This run uses the ASAP7 PDK with modified .lib files. The gates' delay, capacitance and power values were changed, so the results differ from those of the original ASAP7. The other PDK files (.lef, .gds, wire RC) are unchanged.

## config.mk

```make
export PLATFORM = asap7
export DESIGN_NAME = spm_seq_ctrl
export DESIGN_NICKNAME = d
export VERILOG_FILES = /design/src/rtl/spm_seq_ctrl.sv
export SDC_FILE = /design/constraint.sdc
export NUM_CORES = 1
export LEC_CHECK = 0
export BC_NLDM_LIB_FILES = /design/modified/asap7sc7p5t_AO_RVT_FF_nldm_211120.lib /design/modified/asap7sc7p5t_INVBUF_RVT_FF_nldm_220122.lib /design/modified/asap7sc7p5t_OA_RVT_FF_nldm_211120.lib /design/modified/asap7sc7p5t_SIMPLE_RVT_FF_nldm_211120.lib /design/modified/asap7sc7p5t_SEQ_RVT_FF_nldm_220123.lib
export BUFFER_PORTS_ARGS = -buffer_cell BUFx2_ASAP7_75t_R
export CORE_MARGIN = 2
export CORE_UTILIZATION = 40
export CORNER = BC
export DETAILED_ROUTE_END_ITERATION = 16
export HOLD_SLACK_MARGIN = 5.0
export MAX_ROUTING_LAYER = M5
export SLEW_MARGIN = 20
export SYNTH_ARGS = -nofsm -noshare
export SYNTH_HDL_FRONTEND = slang
export SYNTH_SLANG_ARGS = --single-unit
```

## constraint.sdc

```tcl
# times in ps, capacitances in fF
create_clock -name clk -period 240 [get_ports clk]
set_input_delay 12 -clock clk [delete_from_list [all_inputs] [get_ports clk]]
set_output_delay 12 -clock clk [all_outputs]
set_load 1 [all_outputs]
```

## src/rtl/spm_seq_ctrl.sv

```systemverilog
// Sequencer for the spm serial-parallel multiplier: holds the multiplicand on x_par,
// streams the sign/zero-extended multiplier LSB-first on y_ser and gathers the product from p_ser.
module spm_seq_ctrl #(
    parameter int WIDTH  = 32,
    parameter int SIGNED = 1,
    parameter int P_LAT  = 1
) (
    input  logic               clk,
    input  logic               rst,
    input  logic               start,
    input  logic [WIDTH-1:0]   mc,
    input  logic [WIDTH-1:0]   mp,
    output logic               ready,
    output logic [WIDTH-1:0]   x_par,
    output logic               spm_clr,
    output logic               y_ser,
    input  logic               p_ser,
    output logic               done,
    output logic [2*WIDTH-1:0] prod
);

    localparam int PW        = 2 * WIDTH;
    localparam int SHIFT_CYC = PW + P_LAT;
    localparam int CNT_W     = $clog2(SHIFT_CYC + 1);
    localparam int IDX_W     = $clog2(WIDTH);

    localparam logic [CNT_W-1:0] CNT_LAST = CNT_W'(SHIFT_CYC - 1);
    localparam logic [CNT_W-1:0] CNT_ACC  = CNT_W'(P_LAT);
    localparam logic [CNT_W-1:0] CNT_EXT  = CNT_W'(WIDTH);
    localparam logic [CNT_W-1:0] CNT_END  = CNT_W'(PW);

    localparam logic [1:0] ST_IDLE  = 2'd0;
    localparam logic [1:0] ST_CLEAR = 2'd1;
    localparam logic [1:0] ST_SHIFT = 2'd2;
    localparam logic [1:0] ST_DONE  = 2'd3;

    logic [1:0]       state;
    logic [CNT_W-1:0] cnt;
    logic [CNT_W-1:0] cnt_nxt;
    logic [WIDTH-1:0] mp_sh;
    logic [PW-1:0]    acc;
    logic [PW-1:0]    acc_nxt;
    logic             accept;

    // Serial multiplier bit k: operand bits, then the extension word, then zeros while the pipe drains.
    function automatic logic y_bit(input logic [WIDTH-1:0] m, input logic [CNT_W-1:0] k);
        logic b;
        b = 1'b0;
        if (k < CNT_EXT) begin
            b = m[k[IDX_W-1:0]];
        end else if (k < CNT_END) begin
            b = (SIGNED != 0) ? m[WIDTH-1] : 1'b0;
        end
        return b;
    endfunction

    assign cnt_nxt = cnt + CNT_W'(1);
    assign acc_nxt = {p_ser, acc[PW-1:1]};
    assign accept  = (state == ST_IDLE) && start;

    // Operand and accumulator storage carries no reset; every bit is rewritten each job.
    always_ff @(posedge clk) begin
        if (accept) begin
            mp_sh <= mp;
        end
        if ((state == ST_SHIFT) && (cnt >= CNT_ACC)) begin
            acc <= acc_nxt;
        end
    end

    // Outputs are registered alongside the state so they change exactly on state entry.
    always_ff @(posedge clk) begin
        if (rst) begin
            state   <= ST_IDLE;
            ready   <= 1'b1;
            done    <= 1'b0;
            spm_clr <= 1'b1;
            y_ser   <= 1'b0;
            x_par   <= '0;
            prod    <= '0;
            cnt     <= '0;
        end else begin
            done <= 1'b0;
            case (state)
                ST_IDLE: begin
                    y_ser <= 1'b0;
                    if (start) begin
                        state   <= ST_CLEAR;
                        ready   <= 1'b0;
                        spm_clr <= 1'b1;
                        x_par   <= mc;
                        cnt     <= '0;
                    end else begin
                        ready   <= 1'b1;
                        spm_clr <= 1'b0;
                    end
                end
                ST_CLEAR: begin
                    state   <= ST_SHIFT;
                    spm_clr <= 1'b0;
                    cnt     <= '0;
                    y_ser   <= y_bit(mp_sh, '0);
                end
                ST_SHIFT: begin
                    if (cnt == CNT_LAST) begin
                        // Capture including the final p_ser bit so prod is valid for the whole DONE cycle.
                        state <= ST_DONE;
                        y_ser <= 1'b0;
                        done  <= 1'b1;
                        prod  <= acc_nxt;
                    end else begin
                        cnt   <= cnt_nxt;
                        y_ser <= y_bit(mp_sh, cnt_nxt);
                    end
                end
                ST_DONE: begin
                    state <= ST_IDLE;
                    ready <= 1'b1;
                end
                default: begin
                    state   <= ST_IDLE;
                    ready   <= 1'b1;
                    spm_clr <= 1'b0;
                    y_ser   <= 1'b0;
                end
            endcase
        end
    end

endmodule
```

## asap7_excerpts/config.mk

```make
# Some lines of asap7/config.mk
# A value set with ?= is a default, which the design's own settings replace.
export DONT_USE_CELLS          = *x1p*_ASAP7* *xp*_ASAP7*
export DONT_USE_CELLS          += SDF* ICG*
export PLACE_DENSITY ?= 0.60
export MIN_ROUTING_LAYER       ?= M2
export MIN_CLK_ROUTING_LAYER   ?= M4
export MAX_ROUTING_LAYER       ?= M7
```

## asap7_excerpts/tech.lef

```lef
# Some lines of asap7/lef/asap7_tech_1x_201209.lef
LAYER M1
  TYPE ROUTING ;
  DIRECTION VERTICAL ;
  PITCH 0.036 ;
  WIDTH 0.018 ;
END M1
LAYER M2
  TYPE ROUTING ;
  DIRECTION HORIZONTAL ;
  WIDTH 0.018 ;
  PITCH 0.045 0.036 ;
END M2
LAYER M3
  TYPE ROUTING ;
  DIRECTION VERTICAL ;
  PITCH 0.036 ;
  WIDTH 0.018 ;
END M3
LAYER M4
  TYPE ROUTING ;
  DIRECTION HORIZONTAL ;
  PITCH 0.048 ;
  WIDTH 0.024 ;
END M4
LAYER M5
  TYPE ROUTING ;
  DIRECTION VERTICAL ;
  PITCH 0.048 ;
  WIDTH 0.024 ;
END M5
LAYER M6
  TYPE ROUTING ;
  DIRECTION HORIZONTAL ;
  PITCH 0.064 ;
  WIDTH 0.032 ;
END M6
LAYER M7
  TYPE ROUTING ;
  DIRECTION VERTICAL ;
  PITCH 0.064 ;
  WIDTH 0.032 ;
  TYPE ROUTING ;
  DIRECTION VERTICAL ;
END M7
# Some lines of asap7/lef/asap7sc7p5t_28_R_1x_220121a.lef
SITE asap7sc7p5t
  CLASS CORE ;
  SIZE 0.054 BY 0.270 ;
END asap7sc7p5t
```

## asap7_excerpts/setRC.tcl

```tcl
# Some lines of asap7/setRC.tcl
# Resistance in kohm and capacitance in fF, per um of wire. Final timing uses extracted values instead.
set_layer_rc -layer M2 -resistance 4.62311E-02 -capacitance 1.84542E-01
set_layer_rc -layer M3 -resistance 3.63251E-02 -capacitance 1.53955E-01
set_layer_rc -layer M4 -resistance 2.03083E-02 -capacitance 1.89434E-01
set_layer_rc -layer M5 -resistance 1.93005E-02 -capacitance 1.71593E-01
set_layer_rc -layer M6 -resistance 1.18619E-02 -capacitance 1.76146E-01
set_layer_rc -layer M7 -resistance 1.25311E-02 -capacitance 1.47030E-01
set_wire_rc -signal -resistance 3.23151E-02 -capacitance 1.73323E-01
set_wire_rc -clock -resistance 5.13971E-02 -capacitance 1.44549E-01
```

## asap7_excerpts/modified/cells.lib

```liberty
/* modified .lib (not the original values) */
/* An excerpt, not the whole library; the values are the modified ones that the flow read. It holds,
   for a selection of cell families, the type with the most instances after synthesis of run 1. Some
   cells of the worst setup path after synthesis of run 1 are included. Delay tables are given for
   some arcs of that path, cut to the rows and columns near its slews and loads. Where several
   tables fit an arc's edges, the slowest sets its delay; tables that set no delay on this path are
   left out. The other tables are samples, cut to their first index points. All files have the units
   and conditions of the first. Other cells, attributes and tables are omitted. */
/* /design/modified/asap7sc7p5t_AO_RVT_FF_nldm_211120.lib (modified) */
library (asap7sc7p5t_AO_RVT_FF_nldm_211120) {
  delay_model : table_lookup;
  capacitive_load_unit (1,ff);
  leakage_power_unit : "1pW";
  time_unit : "1ps";
  voltage_unit : "1V";
  input_threshold_pct_fall : 50;
  input_threshold_pct_rise : 50;
  nom_voltage : 0.77;
  output_threshold_pct_fall : 50;
  output_threshold_pct_rise : 50;
  slew_lower_threshold_pct_fall : 10;
  slew_lower_threshold_pct_rise : 10;
  slew_upper_threshold_pct_fall : 90;
  slew_upper_threshold_pct_rise : 90;
  lu_table_template (delay_template_7x7_x1) {
    variable_1 : input_net_transition;
    variable_2 : total_output_net_capacitance;
  }
  power_lut_template (power_template_7x7_x1) {
    variable_1 : input_transition_time;
    variable_2 : total_output_net_capacitance;
  }
  cell (AO21x1_ASAP7_75t_R) {
    area : 0.08748;
    leakage_power () {
      value : 68.0725;
    }
    pin (Y) {
      direction : output;
      function : "(A1 * A2) + (B)";
      internal_power () {
        related_pin : "B";
        when : "(!A1 * !A2)";
        rise_power (power_template_7x7_x1) {
          index_1 ("5, 10, 20");
          index_2 ("0.72, 1.44, 2.88");
          values ( \
            "0.0772291, 0.0808623, 0.0840131", \
            "0.0735208, 0.0765105, 0.0797717", \
            "0.0713496, 0.0740596, 0.0775037" \
          );
        }
      }
    }
    pin (A1) {
      direction : input;
      capacitance : 0.675809;
      rise_capacitance : 0.675809;
      fall_capacitance : 0.666641;
    }
    pin (A2) {
      direction : input;
      capacitance : 0.691249;
      rise_capacitance : 0.691249;
      fall_capacitance : 0.691061;
    }
    pin (B) {
      direction : input;
      capacitance : 0.691565;
      rise_capacitance : 0.683232;
      fall_capacitance : 0.691565;
    }
  }
  cell (AO32x1_ASAP7_75t_R) {
    area : 0.11664;
    pin (Y) {
      direction : output;
      function : "(A1 * A2 * A3) + (B1 * B2)";
      timing () {
        related_pin : "A1";
        timing_sense : positive_unate;
        timing_type : combinational;
        when : "(A2 * A3 * B1 * !B2)";
        cell_fall (delay_template_7x7_x1) {
          index_1 ("10, 20");
          index_2 ("0.72, 1.44");
          values ( \
            "21.3285, 23.8714", \
            "23.611, 26.1649" \
          );
        }
      }
    }
    pin (A1) {
      direction : input;
      capacitance : 0.605967;
      rise_capacitance : 0.600626;
      fall_capacitance : 0.605967;
    }
    pin (A2) {
      direction : input;
      capacitance : 0.512013;
      rise_capacitance : 0.512013;
      fall_capacitance : 0.508363;
    }
    pin (A3) {
      direction : input;
      capacitance : 0.564018;
      rise_capacitance : 0.564018;
      fall_capacitance : 0.560077;
    }
    pin (B1) {
      direction : input;
      capacitance : 0.529641;
      rise_capacitance : 0.528823;
      fall_capacitance : 0.529641;
    }
    pin (B2) {
      direction : input;
      capacitance : 0.482967;
      rise_capacitance : 0.482967;
      fall_capacitance : 0.477371;
    }
  }
}
/* /design/modified/asap7sc7p5t_INVBUF_RVT_FF_nldm_220122.lib (modified) */
library (asap7sc7p5t_INVBUF_RVT_FF_nldm_211120) {
  lu_table_template (delay_template_7x7_x1) {
    variable_1 : input_net_transition;
    variable_2 : total_output_net_capacitance;
  }
  cell (BUFx2_ASAP7_75t_R) {
    area : 0.0729;
    leakage_power () {
      value : 84.3692;
    }
    pin (Y) {
      direction : output;
      function : "A";
    }
    pin (A) {
      direction : input;
      capacitance : 0.577042;
      rise_capacitance : 0.577042;
      fall_capacitance : 0.576706;
    }
  }
  cell (BUFx3_ASAP7_75t_R) {
    area : 0.08748;
    pin (Y) {
      direction : output;
      function : "A";
      timing () {
        related_pin : "A";
        timing_sense : positive_unate;
        timing_type : combinational;
        cell_rise (delay_template_7x7_x1) {
          index_1 ("20, 40");
          index_2 ("5.76, 11.52");
          values ( \
            "22.026, 27.7112", \
            "25.9853, 31.7703" \
          );
        }
      }
    }
    pin (A) {
      direction : input;
      capacitance : 0.693513;
      rise_capacitance : 0.693366;
      fall_capacitance : 0.693513;
    }
  }
  cell (INVx1_ASAP7_75t_R) {
    area : 0.04374;
    leakage_power () {
      value : 17.9389;
    }
    pin (Y) {
      direction : output;
      function : "!A";
      timing () {
        related_pin : "A";
        timing_sense : negative_unate;
        timing_type : combinational;
        cell_rise (delay_template_7x7_x1) {
          index_1 ("5, 10");
          index_2 ("0.72, 1.44");
          values ( \
            "6.02323, 8.31348", \
            "7.73729, 10.2637" \
          );
        }
      }
    }
    pin (A) {
      direction : input;
      capacitance : 0.60167;
      rise_capacitance : 0.601637;
      fall_capacitance : 0.60167;
    }
  }
}
/* /design/modified/asap7sc7p5t_OA_RVT_FF_nldm_211120.lib (modified) */
library (asap7sc7p5t_OA_RVT_FF_nldm_211120) {
  lu_table_template (delay_template_7x7_x1) {
    variable_1 : input_net_transition;
    variable_2 : total_output_net_capacitance;
  }
  power_lut_template (power_template_7x7_x1) {
    variable_1 : input_transition_time;
    variable_2 : total_output_net_capacitance;
  }
  cell (OA211x2_ASAP7_75t_R) {
    area : 0.11664;
    leakage_power () {
      value : 123.054;
    }
    pin (Y) {
      direction : output;
      function : "(A1 * B * C) + (A2 * B * C)";
      timing () {
        related_pin : "B";
        timing_sense : positive_unate;
        timing_type : combinational;
        when : "(A1 * A2 * C)";
        cell_fall (delay_template_7x7_x1) {
          index_1 ("10, 20");
          index_2 ("1.44, 2.88");
          values ( \
            "46.9773, 51.9521", \
            "52.3882, 57.3701" \
          );
        }
      }
      timing () {
        related_pin : "C";
        timing_sense : positive_unate;
        timing_type : combinational;
        when : "(A1 * A2 * B)";
        cell_fall (delay_template_7x7_x1) {
          index_1 ("5, 10, 20");
          index_2 ("1.44, 2.88");
          values ( \
            "46.9586, 51.9832", \
            "49.6001, 54.6478", \
            "55.2757, 60.3318" \
          );
        }
      }
      internal_power () {
        related_pin : "C";
        when : "(!A1 * A2 * B)";
        rise_power (power_template_7x7_x1) {
          index_1 ("5, 10, 20");
          index_2 ("1.44, 2.88");
          values ( \
            "0.14996, 0.15388", \
            "0.148569, 0.152357", \
            "0.146843, 0.150043" \
          );
        }
      }
    }
    pin (A1) {
      direction : input;
      capacitance : 0.595283;
      rise_capacitance : 0.590303;
      fall_capacitance : 0.595283;
    }
    pin (A2) {
      direction : input;
      capacitance : 0.627461;
      rise_capacitance : 0.627074;
      fall_capacitance : 0.627461;
    }
    pin (B) {
      direction : input;
      capacitance : 0.480719;
      rise_capacitance : 0.480719;
      fall_capacitance : 0.47332;
    }
    pin (C) {
      direction : input;
      capacitance : 0.491987;
      rise_capacitance : 0.491987;
      fall_capacitance : 0.483056;
    }
  }
}
/* /design/modified/asap7sc7p5t_SIMPLE_RVT_FF_nldm_211120.lib (modified) */
library (asap7sc7p5t_SIMPLE_RVT_FF_nldm_250407) {
  lu_table_template (delay_template_7x7) {
    variable_1 : input_net_transition;
    variable_2 : total_output_net_capacitance;
  }
  cell (AND2x2_ASAP7_75t_R) {
    area : 0.08748;
    cell_leakage_power : 73.1116;
    leakage_power () {
      value : 73.1116;
    }
    pin (Y) {
      direction : output;
      function : "(A * B)";
      timing () {
        related_pin : "A";
        timing_sense : positive_unate;
        timing_type : combinational;
        cell_rise (delay_template_7x7) {
          index_1 ("5, 10, 20");
          index_2 ("1.44, 2.88, 5.76");
          values ( \
            "13.7802, 16.1398, 20.2101", \
            "14.7, 17.0573, 21.1223", \
            "16.3415, 18.7114, 22.7883" \
          );
        }
      }
    }
    pin (A) {
      direction : input;
      capacitance : 0.41849;
      rise_capacitance : 0.41849;
      fall_capacitance : 0.410135;
    }
    pin (B) {
      direction : input;
      capacitance : 0.426988;
      rise_capacitance : 0.426343;
      fall_capacitance : 0.426988;
    }
  }
  cell (MAJx2_ASAP7_75t_R) {
    area : 0.13122;
    cell_leakage_power : 91.3443;
    leakage_power () {
      value : 91.3443;
    }
    pin (Y) {
      direction : output;
      function : "(A * B) + (A * C) + (B * C)";
      timing () {
        related_pin : "A";
        timing_sense : positive_unate;
        timing_type : combinational;
        cell_rise (delay_template_7x7) {
          index_1 ("5, 10, 20");
          index_2 ("1.44, 2.88");
          values ( \
            "19.76, 22.8172", \
            "21.4774, 24.5298", \
            "24.8746, 27.918" \
          );
        }
      }
    }
    pin (A) {
      direction : input;
      capacitance : 0.587479;
      rise_capacitance : 0.587479;
      fall_capacitance : 0.587207;
    }
    pin (B) {
      direction : input;
      capacitance : 1.11312;
      rise_capacitance : 1.10329;
      fall_capacitance : 1.11312;
    }
    pin (C) {
      direction : input;
      capacitance : 0.958583;
      rise_capacitance : 0.956314;
      fall_capacitance : 0.958583;
    }
  }
  cell (NAND2x1_ASAP7_75t_R) {
    area : 0.08748;
    cell_leakage_power : 36.5114;
    leakage_power () {
      value : 36.5114;
    }
    pin (Y) {
      direction : output;
      function : "(!A) + (!B)";
      timing () {
        related_pin : "A";
        timing_sense : negative_unate;
        timing_type : combinational;
        cell_fall (delay_template_7x7) {
          index_1 ("10, 20");
          index_2 ("0.72, 1.44, 2.88");
          values ( \
            "9.85535, 12.3699, 16.8607", \
            "11.5233, 14.4239, 19.5497" \
          );
        }
      }
    }
    pin (A) {
      direction : input;
      capacitance : 0.841604;
      rise_capacitance : 0.841604;
      fall_capacitance : 0.815342;
    }
    pin (B) {
      direction : input;
      capacitance : 0.842829;
      rise_capacitance : 0.841573;
      fall_capacitance : 0.842829;
    }
  }
  cell (NOR2x1_ASAP7_75t_R) {
    area : 0.08748;
    cell_leakage_power : 33.0285;
    leakage_power () {
      value : 33.0285;
    }
    pin (Y) {
      direction : output;
      function : "(!A * !B)";
      timing () {
        related_pin : "A";
        timing_sense : negative_unate;
        timing_type : combinational;
        cell_rise (delay_template_7x7) {
          index_1 ("5, 10");
          index_2 ("0.72, 1.44");
          values ( \
            "6.58985, 8.42458", \
            "7.77353, 9.66682" \
          );
        }
      }
    }
    pin (A) {
      direction : input;
      capacitance : 1.10033;
      rise_capacitance : 1.06328;
      fall_capacitance : 1.10033;
    }
    pin (B) {
      direction : input;
      capacitance : 1.11523;
      rise_capacitance : 1.11523;
      fall_capacitance : 1.11325;
    }
  }
  cell (OR2x2_ASAP7_75t_R) {
    area : 0.08748;
    cell_leakage_power : 100.391;
    leakage_power () {
      value : 100.391;
    }
    pin (Y) {
      direction : output;
      function : "(A) + (B)";
    }
    pin (A) {
      direction : input;
      capacitance : 0.608566;
      rise_capacitance : 0.595202;
      fall_capacitance : 0.608566;
    }
    pin (B) {
      direction : input;
      capacitance : 0.606365;
      rise_capacitance : 0.606365;
      fall_capacitance : 0.605759;
    }
  }
  cell (OR5x1_ASAP7_75t_R) {
    area : 0.11664;
    pin (Y) {
      direction : output;
      function : "(A) + (B) + (C) + (D) + (E)";
      timing () {
        related_pin : "D";
        timing_sense : positive_unate;
        timing_type : combinational;
        cell_fall (delay_template_7x7) {
          index_1 ("10, 20, 40");
          index_2 ("0.72, 1.44");
          values ( \
            "43.4504, 47.7705", \
            "45.6989, 50.0189", \
            "49.4933, 53.8526" \
          );
        }
      }
    }
    pin (A) {
      direction : input;
      capacitance : 0.60138;
      rise_capacitance : 0.60138;
      fall_capacitance : 0.599362;
    }
    pin (B) {
      direction : input;
      capacitance : 0.553827;
      rise_capacitance : 0.541749;
      fall_capacitance : 0.553827;
    }
    pin (C) {
      direction : input;
      capacitance : 0.551702;
      rise_capacitance : 0.539039;
      fall_capacitance : 0.551702;
    }
    pin (D) {
      direction : input;
      capacitance : 0.552133;
      rise_capacitance : 0.538485;
      fall_capacitance : 0.552133;
    }
    pin (E) {
      direction : input;
      capacitance : 0.595348;
      rise_capacitance : 0.580831;
      fall_capacitance : 0.595348;
    }
  }
}
/* /design/modified/asap7sc7p5t_SEQ_RVT_FF_nldm_220123.lib (modified) */
library (asap7sc7p5t_SEQ_RVT_FF_nldm_220123) {
  lu_table_template (delay_template_7x7) {
    variable_1 : input_net_transition;
    variable_2 : total_output_net_capacitance;
  }
  power_lut_template (passive_power_template_7x1) {
    variable_1 : input_transition_time;
  }
  cell (DFFHQNx1_ASAP7_75t_R) {
    area : 0.2916;
    leakage_power () {
      value : 84.3909;
    }
    pin (QN) {
      direction : output;
      function : "IQN";
      timing () {
        related_pin : "CLK";
        timing_sense : non_unate;
        timing_type : rising_edge;
        cell_rise (delay_template_7x7) {
          index_1 ("5, 10, 20");
          index_2 ("1.44, 2.88");
          values ( \
            "33.7484, 38.7049", \
            "35.1436, 40.1057", \
            "37.5147, 42.4703" \
          );
        }
      }
    }
    pin (CLK) {
      direction : input;
      capacitance : 0.469809;
      rise_capacitance : 0.465704;
      fall_capacitance : 0.469809;
      internal_power () {
        when : "(!D * !QN)";
        fall_power (passive_power_template_7x1) {
          index_1 ("5, 10");
          values ( \
            "0.598549, 0.593718" \
          );
        }
      }
    }
    pin (D) {
      direction : input;
      capacitance : 0.559215;
      rise_capacitance : 0.559215;
      fall_capacitance : 0.55733;
    }
    ff (IQN,IQNN) {
      clocked_on : "CLK";
      next_state : "!D";
    }
  }
}
```

# results with the modified .lib
### After elaboration in Yosys (flattened, before gate mapping)

Index checks and enable logic that the tools add are counted.

| word-level totals | value |
|---|---|
| register bits | 205 |
| bits of input ports | 68 |
| output and inout port bits | 100 |
| logic and storage cells | 51 |

| cells by class | value |
|---|---|
| add/subtract/negate cells | 1 |
| order comparisons | 4 |
| eq/ne operators | 7 |
| mux-type cells | 17 |
| bitwise logic cells | 1 |
| reduce and logical (&&, ||, !) cells | 11 |

Operator list:

| operator | number |
|---|---|
| $pmux W7 S3 | 1 |
| $mux W7 | 2 |
| $pmux W2 S4 | 1 |
| $add A7 B1 Y7 const B | 1 |
| $eq A7 B7 Y1 const B | 1 |
| $ge A7 B1 Y1 const B | 1 |
| $lt A7 B6 Y1 const B | 1 |
| $lt A7 B7 Y1 const B | 1 |
| $mux W1 | 7 |
| $lt A5 B6 Y1 const B | 1 |
| $reduce_and A2 Y1 | 3 |
| $bmux W1 S5 | 1 |
| $eq A2 B2 Y1 const B | 2 |
| $mux W2 | 2 |
| $ne A2 B2 Y1 const B | 2 |
| $pmux W1 S2 | 2 |
| $reduce_bool A2 Y1 | 2 |
| $pmux W1 S3 | 1 |
| $reduce_and A3 Y1 | 1 |
| $reduce_bool A3 Y1 | 1 |
| $eq A2 B1 Y1 const B | 1 |
| $logic_and A1 B1 Y1 | 2 |
| $logic_not A2 Y1 | 1 |
| $ne A2 B1 Y1 const B | 1 |
| other kinds (2) | 2 |

### Depth between registers and ports, before layout

Gate-level depths: netlist of run 1.

| logic depth | value |
|---|---|
| word-level depth | 6 |
| depth in mapped cells | 9 |
| gate-level depth less buffers | 6 |

### Worst setup path after synthesis of run 1

Ideal clock, no wire load.

| path | value |
|---|---|
| path kind | reg-to-reg |
| from | register cnt[1] |
| to | register y_ser |
| library setup time | 8.6 ps |
| arrival | 253.8 ps |
| data required time | 231.4 ps |
| slack | -22.4 ps |
| stages on the path, launching flop included | 8 |
| path buffers | 1 |
| clock period less this slack | 262.4 ps |
| cell sequence | DFFHQNx1 BUFx3 NAND2x1 OA211x2 OR5x1 AO32x1 OA211x2 AO221x2 |

| on the way | value |
|---|---|
| word-level cells in the longest chain between the ends | 6 |
| elaborated cells on any way between the ends | 10 |
| classes of those cells | 1 x add/sub; 2 x order compare; 1 x eq/ne; 6 x mux |

RTL lines:

| element | line | RTL |
|---|---|---|
| start: declaration | 38 | `logic [CNT_W-1:0] cnt;` |
| start signal: assignment | 112 | `cnt <= cnt_nxt;` |
| $add A7 B1 Y7 | 57 | `assign cnt_nxt = cnt + CNT_W'(1);` |
| $lt A7 B7 Y1 / $bmux W1 S5 (equally long branches) | 51, 50 |  |
| $mux W1 (on tied branches) | 51, 50 |  |
| $mux W1 | 49 | `if (k < CNT_EXT) begin` |
| $mux W1 (*) | 105 | `if (cnt == CNT_LAST) begin` |
| $pmux W1 S3 (*) | 84 | `case (state)` |
| end signal: assignment | 102 | `y_ser <= y_bit(mp_sh, '0);` |
| end signal: assignment | 113 | `y_ser <= y_bit(mp_sh, cnt_nxt);` |
| end: declaration | 16 | `output logic y_ser,` |

Mark *: on every way between the ends. The rest lies on a longest branch, timed or not. The select of a mux whose other input is x is not followed.
A chain may end at the register's enable or synchronous reset.

### Worst setup path in the final report of run 1

Same ends and word-level chain as after synthesis.

### Use of the excerpt's cells after synthesis of run 1

Cells by type:

| library cell | number | area of all instances (sq um) |
|---|---|---|
| DFFHQNx1 | 204 | 59.486 |
| INVx1 | 189 | 8.267 |
| OA211x2 | 115 | 13.414 |
| AO21x1 | 104 | 9.098 |
| NAND2x1 | 85 | 7.436 |
| BUFx2 | 65 | 4.738 |
| OR2x2 | 36 | 3.149 |
| NOR2x1 | 23 | 2.012 |
| AND2x2 | 20 | 1.750 |
| OR5x1 | 4 | 0.467 |
| BUFx3 | 4 | 0.350 |
| MAJx2 | 1 | 0.131 |
| AO32x1 | 1 | 0.117 |
| other types (15) | 114 | 12.087 |
| total | 965 | 122.501 |

### Cell delays on the worst setup path before layout of run 1

Ideal clock, no wire load.

| launch | value |
|---|---|
| path kind | reg-to-reg |
| launch clock arrival | 0.0 ps |

Arc by arc:

| library cell | pins | edges | input slew (ps) | load (fF) | arc delay (ps) | arrival at the output (ps) |
|---|---|---|---|---|---|---|
| DFFHQNx1 | CLK->QN | rise->rise | 0.0 | 2.45 | 35.8 | 35.8 |
| BUFx3 | A->Y | rise->rise | 21.2 | 7.05 | 23.5 | 59.4 |
| NAND2x1 | A->Y | rise->fall | 18.8 | 0.47 | 10.3 | 69.7 |
| OA211x2 | B->Y | fall->fall | 12.2 | 0.55 | 45.1 | 114.8 |
| OR5x1 | D->Y | fall->fall | 15.6 | 0.61 | 44.0 | 158.8 |
| AO32x1 | A1->Y | fall->fall | 14.8 | 0.48 | 21.6 | 180.4 |
| OA211x2 | C->Y | fall->fall | 8.1 | 0.58 | 45.6 | 226.0 |
| AO221x2 | C->Y | fall->fall | 15.7 | 0.56 | 27.8 | 253.8 |

| at the end point | value |
|---|---|
| arrival | 253.8 ps |
| data required time | 231.4 ps |
| slack | -22.4 ps |

# results with the modified .lib
==> summary.md, run 1 <==
| Metric | Value |
|---|---|
| Outcome | `finished with violations` |
| Failing checks | `setup timing` |
| Fin cells | `1510` |
| Most common cell in the netlist | `DFFHQNx1` |
| Slew @ Worst Pin | `110 ps` |
| Total GRT Usage | `9.63%` |
| Xor/xnor share of the synthesized area | `0%` |
| Post-synth top area share | `48.6%` |
| Via count | `9552` |
| Worst endpoint required time | `313 ps` |
| Post-synthesis compound-gate area fraction | `26.0%` |
| Setup slack, reg-to-reg | `-24 ps` |
| Gpl congestion | `0.638` |
| CTS tree | `built` |
| Drt via density | `6.33` |
| DRC viols | `0` |
| Fmax | `3.79 GHz` |
| Post-layout min period | `264 ps` |
| Fin util | `53.7%` |
| Power Dens Cells | `20100 nW/um^2` |
| Async set or reset register ratio after synthesis | `0%` |
| Clock skew | `4.37 ps` |
| Core Area | `301 um^2` |
| Slew margin rel. | `65.7%` |
| Final Max Tran Viols | `0` |
| Most frequent cells after synthesis | `204 x DFFHQNx1, 189 x INVx1, 115 x OA211x2, 104 x AO21x1, 85 x NAND2x1` |
| #FFs+latches synth | `204` |
| CTS Buf Count | `24` |
| Critical-path maximum fanout | `7` |
| Final WS setup | `-23.7 ps` |
| CTS H-tree lvls | `1` |
| Area delta synth->final | `32.2%` |
| Unique masters post-synth | `28` |
| Slowest-stage cell, CP | `OA211x2` |
| Layout filler cell count | `1515` |
| Dominant cells by area after synthesis | `DFFHQNx1 49%, OA211x2 11%, AO21x1 7.4%, INVx1 6.7%, NAND2x1 6.1%` |
| Share of cells above drive strength 1 | `53.8%` |
| Sequential share of the synthesized area | `48.6%` |
| CP cell instances | `BUFx6f -> NAND2x2 -> OA211x2 -> OA33x2 -> AO32x1 -> OA211x2 -> AO221x2` |
| PortBufs | `167` |
| Main flop type after synthesis | `DFFHQNx1` |
| # clock sinks | `204` |
| Cell taking the most area after synthesis | `DFFHQNx1` |
| Root Driver | `BUFx4` |
| Chip Width | `21.5 um` |
| Max cap viols | `0` |
| Total Wirelength | `2900 um` |
| Yosys warns | `1` |
| Largest stage delay, worst path | `47 ps` |
| CP Class | `reg2reg` |
| Fin area | `162 um^2` |
| Fin. Hold Viols | `0` |
| DRT Pass-1 Iters | `4` |
| Worst-path clk slew | `12 ps` |
| Vias in the first global route | `9103` |
| Pre-CTS WS | `-28.4 ps` |
| Tightest Hold Check Type | `in2reg` |
| Main combinational cell family by area after synthesis | `compound AO/OA/AOI/OAI gates` |
| # diodes | `0` |
| Leakage power | `89.6 nW` |
| First-pass GRT wire length | `4540 um` |
| Critical Path Start Type | `flop` |
| FP Rows | `64` |
| 1st-iter DRT viols | `256` |
| Critical path capture point type | `flop` |
| Adder-cell share of the synthesized area | `0.107%` |
| RSZ-0062 raised after global routing | `true` |
| Setup violations, final | `6` |
| Mapped cell area | `123 um^2` |
| Routed Antenna Nets | `0` |
| Wirelength per Cell | `1.92 um` |
| Placed Area | `138 um^2` |
| Simple-Gate Fraction of Synth Area | `14.0%` |
| Die H | `21.5 um` |
| Peak VDD IR | `0.00472 V` |
| Tcrit/Tclk final | `110%` |
| Largest net degree at the start of global routing | `69` |
| Placed cells | `1237` |
| Synthesized Nets | `1033` |
| Top cell by count, worst path | `OA211x2` |
| Worst-Skew Late Latency | `76 ps` |
| CTS Buffer Depth | `3` |
| Top Ports | `168` |
| Syn Area/Cell | `0.127 um^2` |
| Data arrival, critical path | `337 ps` |
| Final #Nets | `1434` |
| Starting density of the core | `40.6%` |
| DP Wirelength | `1780 um` |
| Die area | `462 um^2` |
| Grt ovf | `0` |
| Cells after Synth | `965` |
## flip-flops by register name, indices dropped and copies added, names as in the netlist
signal,count
acc,63
cnt,7
done,1
mp_sh,32
prod,64
ready,1
spm_clr,1
state,2
x_par,32
y_ser,1
## layout make-up
type / count / area, um^2 / share of cell area (%)
timing repair buffer: 448 / 34.9 / 21.6
inverter: 189 / 8.28 / 5.11
clock inverter: 1 / 0.0875 / 0.0540
sequential: 204 / 59.5 / 36.7
tap: 128 / 3.73 / 2.31
multi-input combinational: 499 / 49.5 / 30.6
clock buffer: 41 / 5.93 / 3.66
## metrics by stage
step | total power (W) | TNS [ps] | hold slack [ps]
2_1_floorplan | 0.00211 | -23.7 | 16.9
3_3_place_gp | 0.00224 | -114 | 30.0
3_5_place_dp | 0.00224 | -159 | 30.0
4_1_cts | 0.00327 | -64.7 | 9.30
5_1_grt | 0.00337 | -89.9 | 9.40
6_report | 0.00325 | -45.6 | 14.3
## power by group
part	internal (W)	total, W	switching, W
Sequential	0.00144	0.00159	0.000150
Combinational	0.000357	0.000729	0.000372
Clock	0.000500	0.000926	0.000426
Total	0.00230	0.00325	0.000947
## layer usage
layer  track usage (%)  wire [um]  vias to the layer above
M7                   -          0                        -
M6                   -          0                        0
M5                1.73        103                        0
M4                3.35        335                      103
M3                14.4       1300                      508
M2                16.7       1170                     5010
M1                   -          -                     3931
## final timing paths
path / to / cells past startpoint / startpoint
min reg2reg: ready$_SDFFE_PP1P_ / 1 / ready$_SDFFE_PP1P_
min: mp_sh[26]$_DFFE_PP_ / 6 / start
max: y_ser$_SDFFE_PP0P_ / 7 / cnt[1]$_SDFFE_PP0P_
max reg2reg: y_ser$_SDFFE_PP0P_ / 7 / cnt[1]$_SDFFE_PP0P_
## layout by cell type (no fill, tap or decap), drive strengths merged, types with 6 or more instances in the layout
| cell type | count |
|---|---|
| AND2 | 20 |
| AND3 | 6 |
| AO21 | 104 |
| AOI21 | 8 |
| BUF | 489 |
| DFFHQN | 204 |
| INV | 190 |
| NAND2 | 85 |
| NOR2 | 23 |
| OA21 | 69 |
| OA211 | 115 |
| OR2 | 36 |
| OR3 | 11 |
## cells by family after synthesis
logic type | after synthesis
AOI/OAI and AO/OA | 305
adders and majority gates | 1
buffers and inverters | 262
DFF | 204
and+or+nand+nor | 193
## what timing repair did
item	4_1_cts	5_1_grt
setup buffers	7	0
pin swaps	8	8
resized for setup	9	3
cloned	3	0
hold buffers	222	0
endpoints found under the setup margin	23	78
hold endpoints to repair	76	0
## worst max-delay path, delay by kind of cell, from the launching register on
family	cells	cell delay [ps]
buf+inv	1	21
simple gates	1	9
flops	1	42
compound gates	5	189
No activity file was read; power rests on OpenSTA's default activity.
==> run 2, diff against run 1 <==
Settings changed: CELL_PAD_IN_SITES_DETAIL_PLACEMENT from default to 0, CELL_PAD_IN_SITES_GLOBAL_PLACEMENT from default to 1, PLACE_DENSITY_LB_ADDON from default to 0.1, SLEW_MARGIN 20 to default.
# results with the modified .lib
==> summary.md, run 2 (synthesized netlist as in run 1, its figures left out) <==
| Metric | Value |
|---|---|
| Outcome | `finished with violations` |
| Failing checks | `setup timing` |
| Most flops, register | `prod` |
| Data arrival, critical path | `339 ps (+2 ps)` |
| Peak VDD IR | `0.00460 V (-2.5%)` |
| Max reg flops | `64 (unchanged)` |
| Routed Antenna Nets | `0 (unchanged)` |
| # diodes | `0 (unchanged)` |
| Worst Reg-to-Reg Cells | `8 (+1)` |
| Most frequent cells in the layout | `394 x BUFx2, 203 x DFFHQNx1, 187 x INVx1` |
| Crit-path leading delay family | `compound AO/OA/AOI/OAI gates` |
| Root Driver | `BUFx4` |
| PortBufs | `167 (unchanged)` |
| Share of cells above drive strength 1 | `54.1% (+0.32 points)` |
| CTS H-tree lvls | `1 (unchanged)` |
| Max cap viols | `0 (unchanged)` |
| Worst-path clk slew | `13 ps (about the same)` |
| Layout filler cell count | `1615 (+6.6%)` |
| Fmax | `3.77 GHz (-0.56%)` |
| CTS tree | `built` |
| Hold WS | `14.2 ps (-0.120 ps)` |
| Slew margin rel. | `77.2% (+11 points)` |
| Power Dens Cells | `20300 nW/um^2 (+1.1%)` |
| Clock skew | `4.35 ps (-0.0173 ps)` |
| # clock sinks | `204 (unchanged)` |
| Worst Setup SP | `cnt[1]$_SDFFE_PP0P_` |
| Worst R2R Start | `cnt[1]$_SDFFE_PP0P_` |
| Setup violations, final | `21 (+15)` |
| Starting density of the core | `40.6% (unchanged)` |
| Final WS setup | `-25.2 ps (-1.50 ps)` |
| Final Max Tran Viols | `0 (unchanged)` |
| Tightest Hold Check Type | `in2reg` |
| Critical path capture point type | `flop` |
| Largest net degree at the start of global routing | `69 (unchanged)` |
| Critical Path Start Type | `flop` |
| Critical-path maximum fanout | `5 (-2)` |
| Worst-Skew Late Latency | `76 ps (about the same)` |
| Grt ovf | `0 (unchanged)` |
| DP Wirelength | `1840 um (+3.0%)` |
| CTS Buffer Depth | `3 (unchanged)` |
| 1st-iter DRT viols | `224 (-13%)` |
| Bufs and invs on worst path | `2 (+1)` |
| Core Area | `301 um^2 (unchanged)` |
| Fin. Hold Viols | `0 (unchanged)` |
| Area delta synth->final | `33.5%` |
| Leakage power | `92.2 nW (+3.0%)` |
| Pre-CTS WS | `-38.6 ps (-10.2 ps)` |
| Top Ports | `168 (unchanged)` |
| CP cell instances | `BUFx6f -> BUFx3 -> NOR2x1 -> OR3x1 -> OA33x2 -> AO32x1 -> OA211x2 -> AO221x2` |
| Largest stage delay, worst path | `45 ps (-2 ps)` |
| Chip Width | `21.5 um (unchanged)` |
| Total GRT Usage | `9.53% (-0.11 points)` |
| Total Wirelength | `2890 um (-0.48%)` |
| Gpl congestion | `0.612 (-4.1%)` |
| Most common cell after layout, fill and taps aside | `BUFx2` |
| Setup slack, reg-to-reg | `-25 ps (about the same)` |
| Post-layout min period | `265 ps (+1.50 ps)` |
| Die area | `462 um^2 (unchanged)` |
| FP Rows | `64 (unchanged)` |
| Via count | `9387 (-1.7%)` |
| TNS Setup | `-110 ps (-64.3 ps)` |
| Die H | `21.5 um (unchanged)` |
| Worst endpoint required time | `314 ps (about the same)` |
| Tcrit/Tclk final | `111% (+0.62 points)` |
| DRT Pass-1 Iters | `5 (+1)` |
| Slew @ Worst Pin | `73.1 ps (-36.6 ps)` |
| Hold Path Depth | `7 (+1)` |
| Vias in the first global route | `8900 (-2.2%)` |
| CTS Buf Count | `24 (unchanged)` |
| Top flop regs | `prod (64), acc (63)` |
| Slowest-stage cell, CP | `DFFHQNx2` |
| Drt via density | `6.20 (-1.9%)` |
| DRC viols | `0 (unchanged)` |
| First-pass GRT wire length | `4450 um (-1.9%)` |
| RSZ-0062 raised after global routing | `true` |
| CP Depth | `8 (+1)` |
| Final #Nets | `1438 (+0.28%)` |
| Wirelength per Cell | `1.91 um (-0.68%)` |
| CP Class | `reg2reg` |
| Hold_sp | `mp[24]` |
## run 2: cell count changes in the layout (fill, tap and decap cells not counted), moves of 2 or more
cell	delta
BUFx16f	+2
BUFx8	+4
NAND2x1	-2
BUFx10	-3
BUFx2	-6
BUFx6f	+2
NAND2x2	+2
BUFx12	+2
## run 2: power breakdown
group,total (W),internal (W),switching (W)
sequential,0.00159,0.00144,0.000151
combinational,0.000723,0.000355,0.000368
clock,0.000998,0.000563,0.000435
## run 2: layer usage
metal / up-vias / wire [um] / global-route usage, %
M1: 3938 / - / -
M2: 4959 / 1190 / 16.5
M3: 385 / 1270 / 13.7
M4: 105 / 330 / 3.90
M5: 0 / 102 / 1.73
M6: 0 / 0 / -
M7: - / 0 / -
## run 2: area by class of cell
type	count	area [um^2]	area share, %
multi-input combinational	499	49.5	30.3
tap	128	3.73	2.28
clock buffer	39	6.42	3.92
timing repair buffer	452	35.9	22.0
sequential	204	59.5	36.4
clock inverter	2	0.175	0.107
inverter	189	8.30	5.07
## run 2: final timing paths
check | to
setup / recovery | y_ser$_SDFFE_PP0P_
hold / removal | mp_sh[24]$_DFFE_PP_
setup reg to reg | y_ser$_SDFFE_PP0P_
hold reg to reg | ready$_SDFFE_PP1P_
## run 2: repair_timing
item | in CTS | in global routing
endpoints found under the setup margin | 8 | 90
resized for setup | 4 | 9
hold endpoints to repair | 74 | 0
gates cloned | 1 | 3
setup buffers | 1 | 6
pin swaps | 2 | 44
hold buffers | 223 | 0
## run 2: through the flow
stage / cell area [um^2] / util (%) / std cells / power, W
floorplan: 123 / - / 965 / 0.00211
global placement: 139 / 46.1 / 1238 / 0.00225
detailed placement: 139 / 46.1 / 1238 / 0.00224
CTS: 162 / 53.8 / 1504 / 0.00333
global route: 164 / 54.3 / 1513 / 0.00344
finish: 164 / 54.3 / 1513 / 0.00332
## run 2: worst reg2reg max path, delay by kind of cell (launching register included)
kind,cells,stage delay [ps]
flip-flops,1,45
buffers and inverters,2,36
AO/OA/AOI/OAI,4,142
AND/OR/NAND/NOR,2,40
==> run 3, diff against run 2 <==
Settings changed: SETUP_SLACK_MARGIN from default to 10.0.
# results with the modified .lib
==> summary.md, run 3 (synthesized netlist as in run 1, its figures left out) <==
| Metric | Value |
|---|---|
| Crit-path leading delay family | `compound AO/OA/AOI/OAI gates` |
| Post-layout min period | `281 ps (+15.4 ps)` |
| CTS tree | `built` |
| Setup slack, reg-to-reg | `-41 ps (-15 ps)` |
| M4 WL post-DR | `333 um (+0.91%)` |
| Worst-path clk slew | `13 ps (about the same)` |
| RSZ-0062 raised after global routing | `true` |
| CTS Buffer Depth | `3 (unchanged)` |
| CTS H-tree lvls | `1 (unchanged)` |
| Slew @ Worst Pin | `224 ps (+151 ps)` |
| Via count | `9501 (+1.2%)` |
| CP cell instances | `INVx1 -> AND2x2 -> BUFx6f -> AND4x1 -> OA211x2 -> AO221x2` |
| Total GRT Usage | `9.64% (+0.12 points)` |
| Worst endpoint required time | `313 ps (about the same)` |
| FP Rows | `64 (unchanged)` |
| Outcome | `finished with violations` |
| Most common cell after layout, fill and taps aside | `BUFx2` |
| Die area | `462 um^2 (unchanged)` |
| Max reg flops | `64 (unchanged)` |
| Power Dens Cells | `19900 nW/um^2 (-2.0%)` |
| DP Wirelength | `1830 um (-0.11%)` |
| Pre-CTS WS | `-32.0 ps (+6.61 ps)` |
| Final WS setup | `-40.6 ps (-15.4 ps)` |
| Top Ports | `168 (unchanged)` |
| # diodes | `0 (unchanged)` |
| Leakage power | `95.4 nW (+3.5%)` |
| Starting density of the core | `40.6% (unchanged)` |
| Highest metal used | `M5` |
| Grt ovf | `0 (unchanged)` |
| Total Wirelength | `2940 um (+1.6%)` |
| Worst-Skew Late Latency | `77 ps (about the same)` |
| TNS Setup | `-516 ps (-406 ps)` |
| Top flop regs | `prod (64), acc (63)` |
| Wirelength per Cell | `1.93 um (+0.99%)` |
| Root Driver | `BUFx4` |
| Drt via density | `6.24 (+0.62%)` |
| Share of cells above drive strength 1 | `54.5% (+0.44 points)` |
| Tcrit/Tclk final | `117% (+6.4 points)` |
| M3 Wirelength | `1260 um (-0.71%)` |
| M2 wire length | `1230 um (+3.5%)` |
| Chip Width | `21.5 um (unchanged)` |
| Core Area | `301 um^2 (unchanged)` |
| Fin. Hold Viols | `0 (unchanged)` |
| Largest stage delay, worst path | `49 ps (+4 ps)` |
| Tightest Hold Check Type | `in2reg` |
| DRC viols | `0 (unchanged)` |
| Die H | `21.5 um (unchanged)` |
| 1st-iter DRT viols | `210 (-6.3%)` |
| Layout filler cell count | `1593 (-1.4%)` |
| Placed Area | `139 um^2 (+0.29%)` |
| Largest net degree at the start of global routing | `69 (unchanged)` |
| Critical path capture point type | `flop` |
| Gpl congestion | `0.589 (-3.8%)` |
| Slowest-stage cell, CP | `OA211x2` |
| Most frequent cells in the layout | `399 x BUFx2, 203 x DFFHQNx1, 186 x INVx1` |
| CP Class | `reg2reg` |
| Vias in the first global route | `9035 (+1.5%)` |
| PortBufs | `167 (unchanged)` |
| Sequential cell area | `59.5 um^2 (unchanged)` |
| Bufs and invs on worst path | `2 (unchanged)` |
| Fin area | `165 um^2 (+1.2%)` |
| Failing checks | `setup timing` |
| Final #Nets | `1446 (+0.56%)` |
| Setup violations, final | `40 (+90%)` |
| Most flops, register | `prod` |
| Slew margin rel. | `30.0% (-47 points)` |
| Critical Path Start Type | `flop` |
| # clock sinks | `204 (unchanged)` |
| Fmax | `3.56 GHz (-5.5%)` |
| CTS Buf Count | `24 (unchanged)` |
| Final Max Tran Viols | `0 (unchanged)` |
| Critical-path maximum fanout | `68 (+63)` |
| Max cap viols | `0 (unchanged)` |
| Multi-input combinational cell area | `49.6 um^2 (+0.32%)` |
| Hold WS | `13.0 ps (-1.25 ps)` |
| Clock skew | `4.98 ps (+0.635 ps)` |
| First-pass GRT wire length | `4540 um (+1.9%)` |
| Peak VDD IR | `0.00403 V (-12%)` |
| DRT Pass-1 Iters | `3 (-2)` |
| Area delta synth->final | `35.1%` |
| Routed Antenna Nets | `0 (unchanged)` |
| Data arrival, critical path | `353 ps (+14 ps)` |
==> run 3: worst register-to-register path, stage delays in order, from the launching register on <==
cell      delay, ps
DFFHQNx1         35
INVx1            18
AND2x2           23
BUFx6f           20
AND4x1          103
OA211x2          49
AO221x2          28
==> run 3: worst paths after layout <==
check,depth (start not counted),endpoint,start
max,6,y_ser$_SDFFE_PP0P_,state[1]$_SDFFE_PP0P_
min,7,mp_sh[12]$_DFFE_PP_,mp[12]
max reg2reg,6,y_ser$_SDFFE_PP0P_,state[1]$_SDFFE_PP0P_
min reg2reg,1,ready$_SDFFE_PP1P_,ready$_SDFFE_PP1P_
==> run 3: final cells by class <==
type	count	share of cell area (%)
repair buffers	460	22.9
flip-flops and latches	204	36.0
inverters	189	5.02
clock buffers	42	3.85
multi-input cells	499	30.0
well taps	128	2.26
==> run 3: per-stage QoR <==
| stage | std cells | util, % | total power, W |
|---|---|---|---|
| after floorplan | 965 | - | 0.00211 |
| after detailed placement | 1240 | 46.2 | 0.00223 |
| after global routing | 1522 | 54.9 | 0.00341 |
| after CTS | 1515 | 54.3 | 0.00330 |
| final | 1522 | 54.9 | 0.00329 |
| after global placement | 1240 | 46.2 | 0.00224 |
==> run 3: routing by layer <==
metal	vias up	global-route usage, %
M5	0	1.91
M2	5014	16.9
M6	0	-
M7	-	-
M3	426	13.6
M4	106	4.08
M1	3955	-
==> run 3: timing repair <==
action | in CTS | in global routing
pin swaps | 4 | 2
hold buffers | 222 | 0
setup endpoints to repair | 115 | 133
setup buffers | 7 | 3
endpoints found under the hold margin | 74 | 0
cloned | 4 | 4
resized for setup | 9 | 13
==> run 3: power by group <==
group | switching (W) | internal [W] | total, W
clock | 0.000428 | 0.000543 | 0.000971
combinational | 0.000364 | 0.000355 | 0.000719
sequential | 0.000153 | 0.00144 | 0.00160
total | 0.000945 | 0.00234 | 0.00329
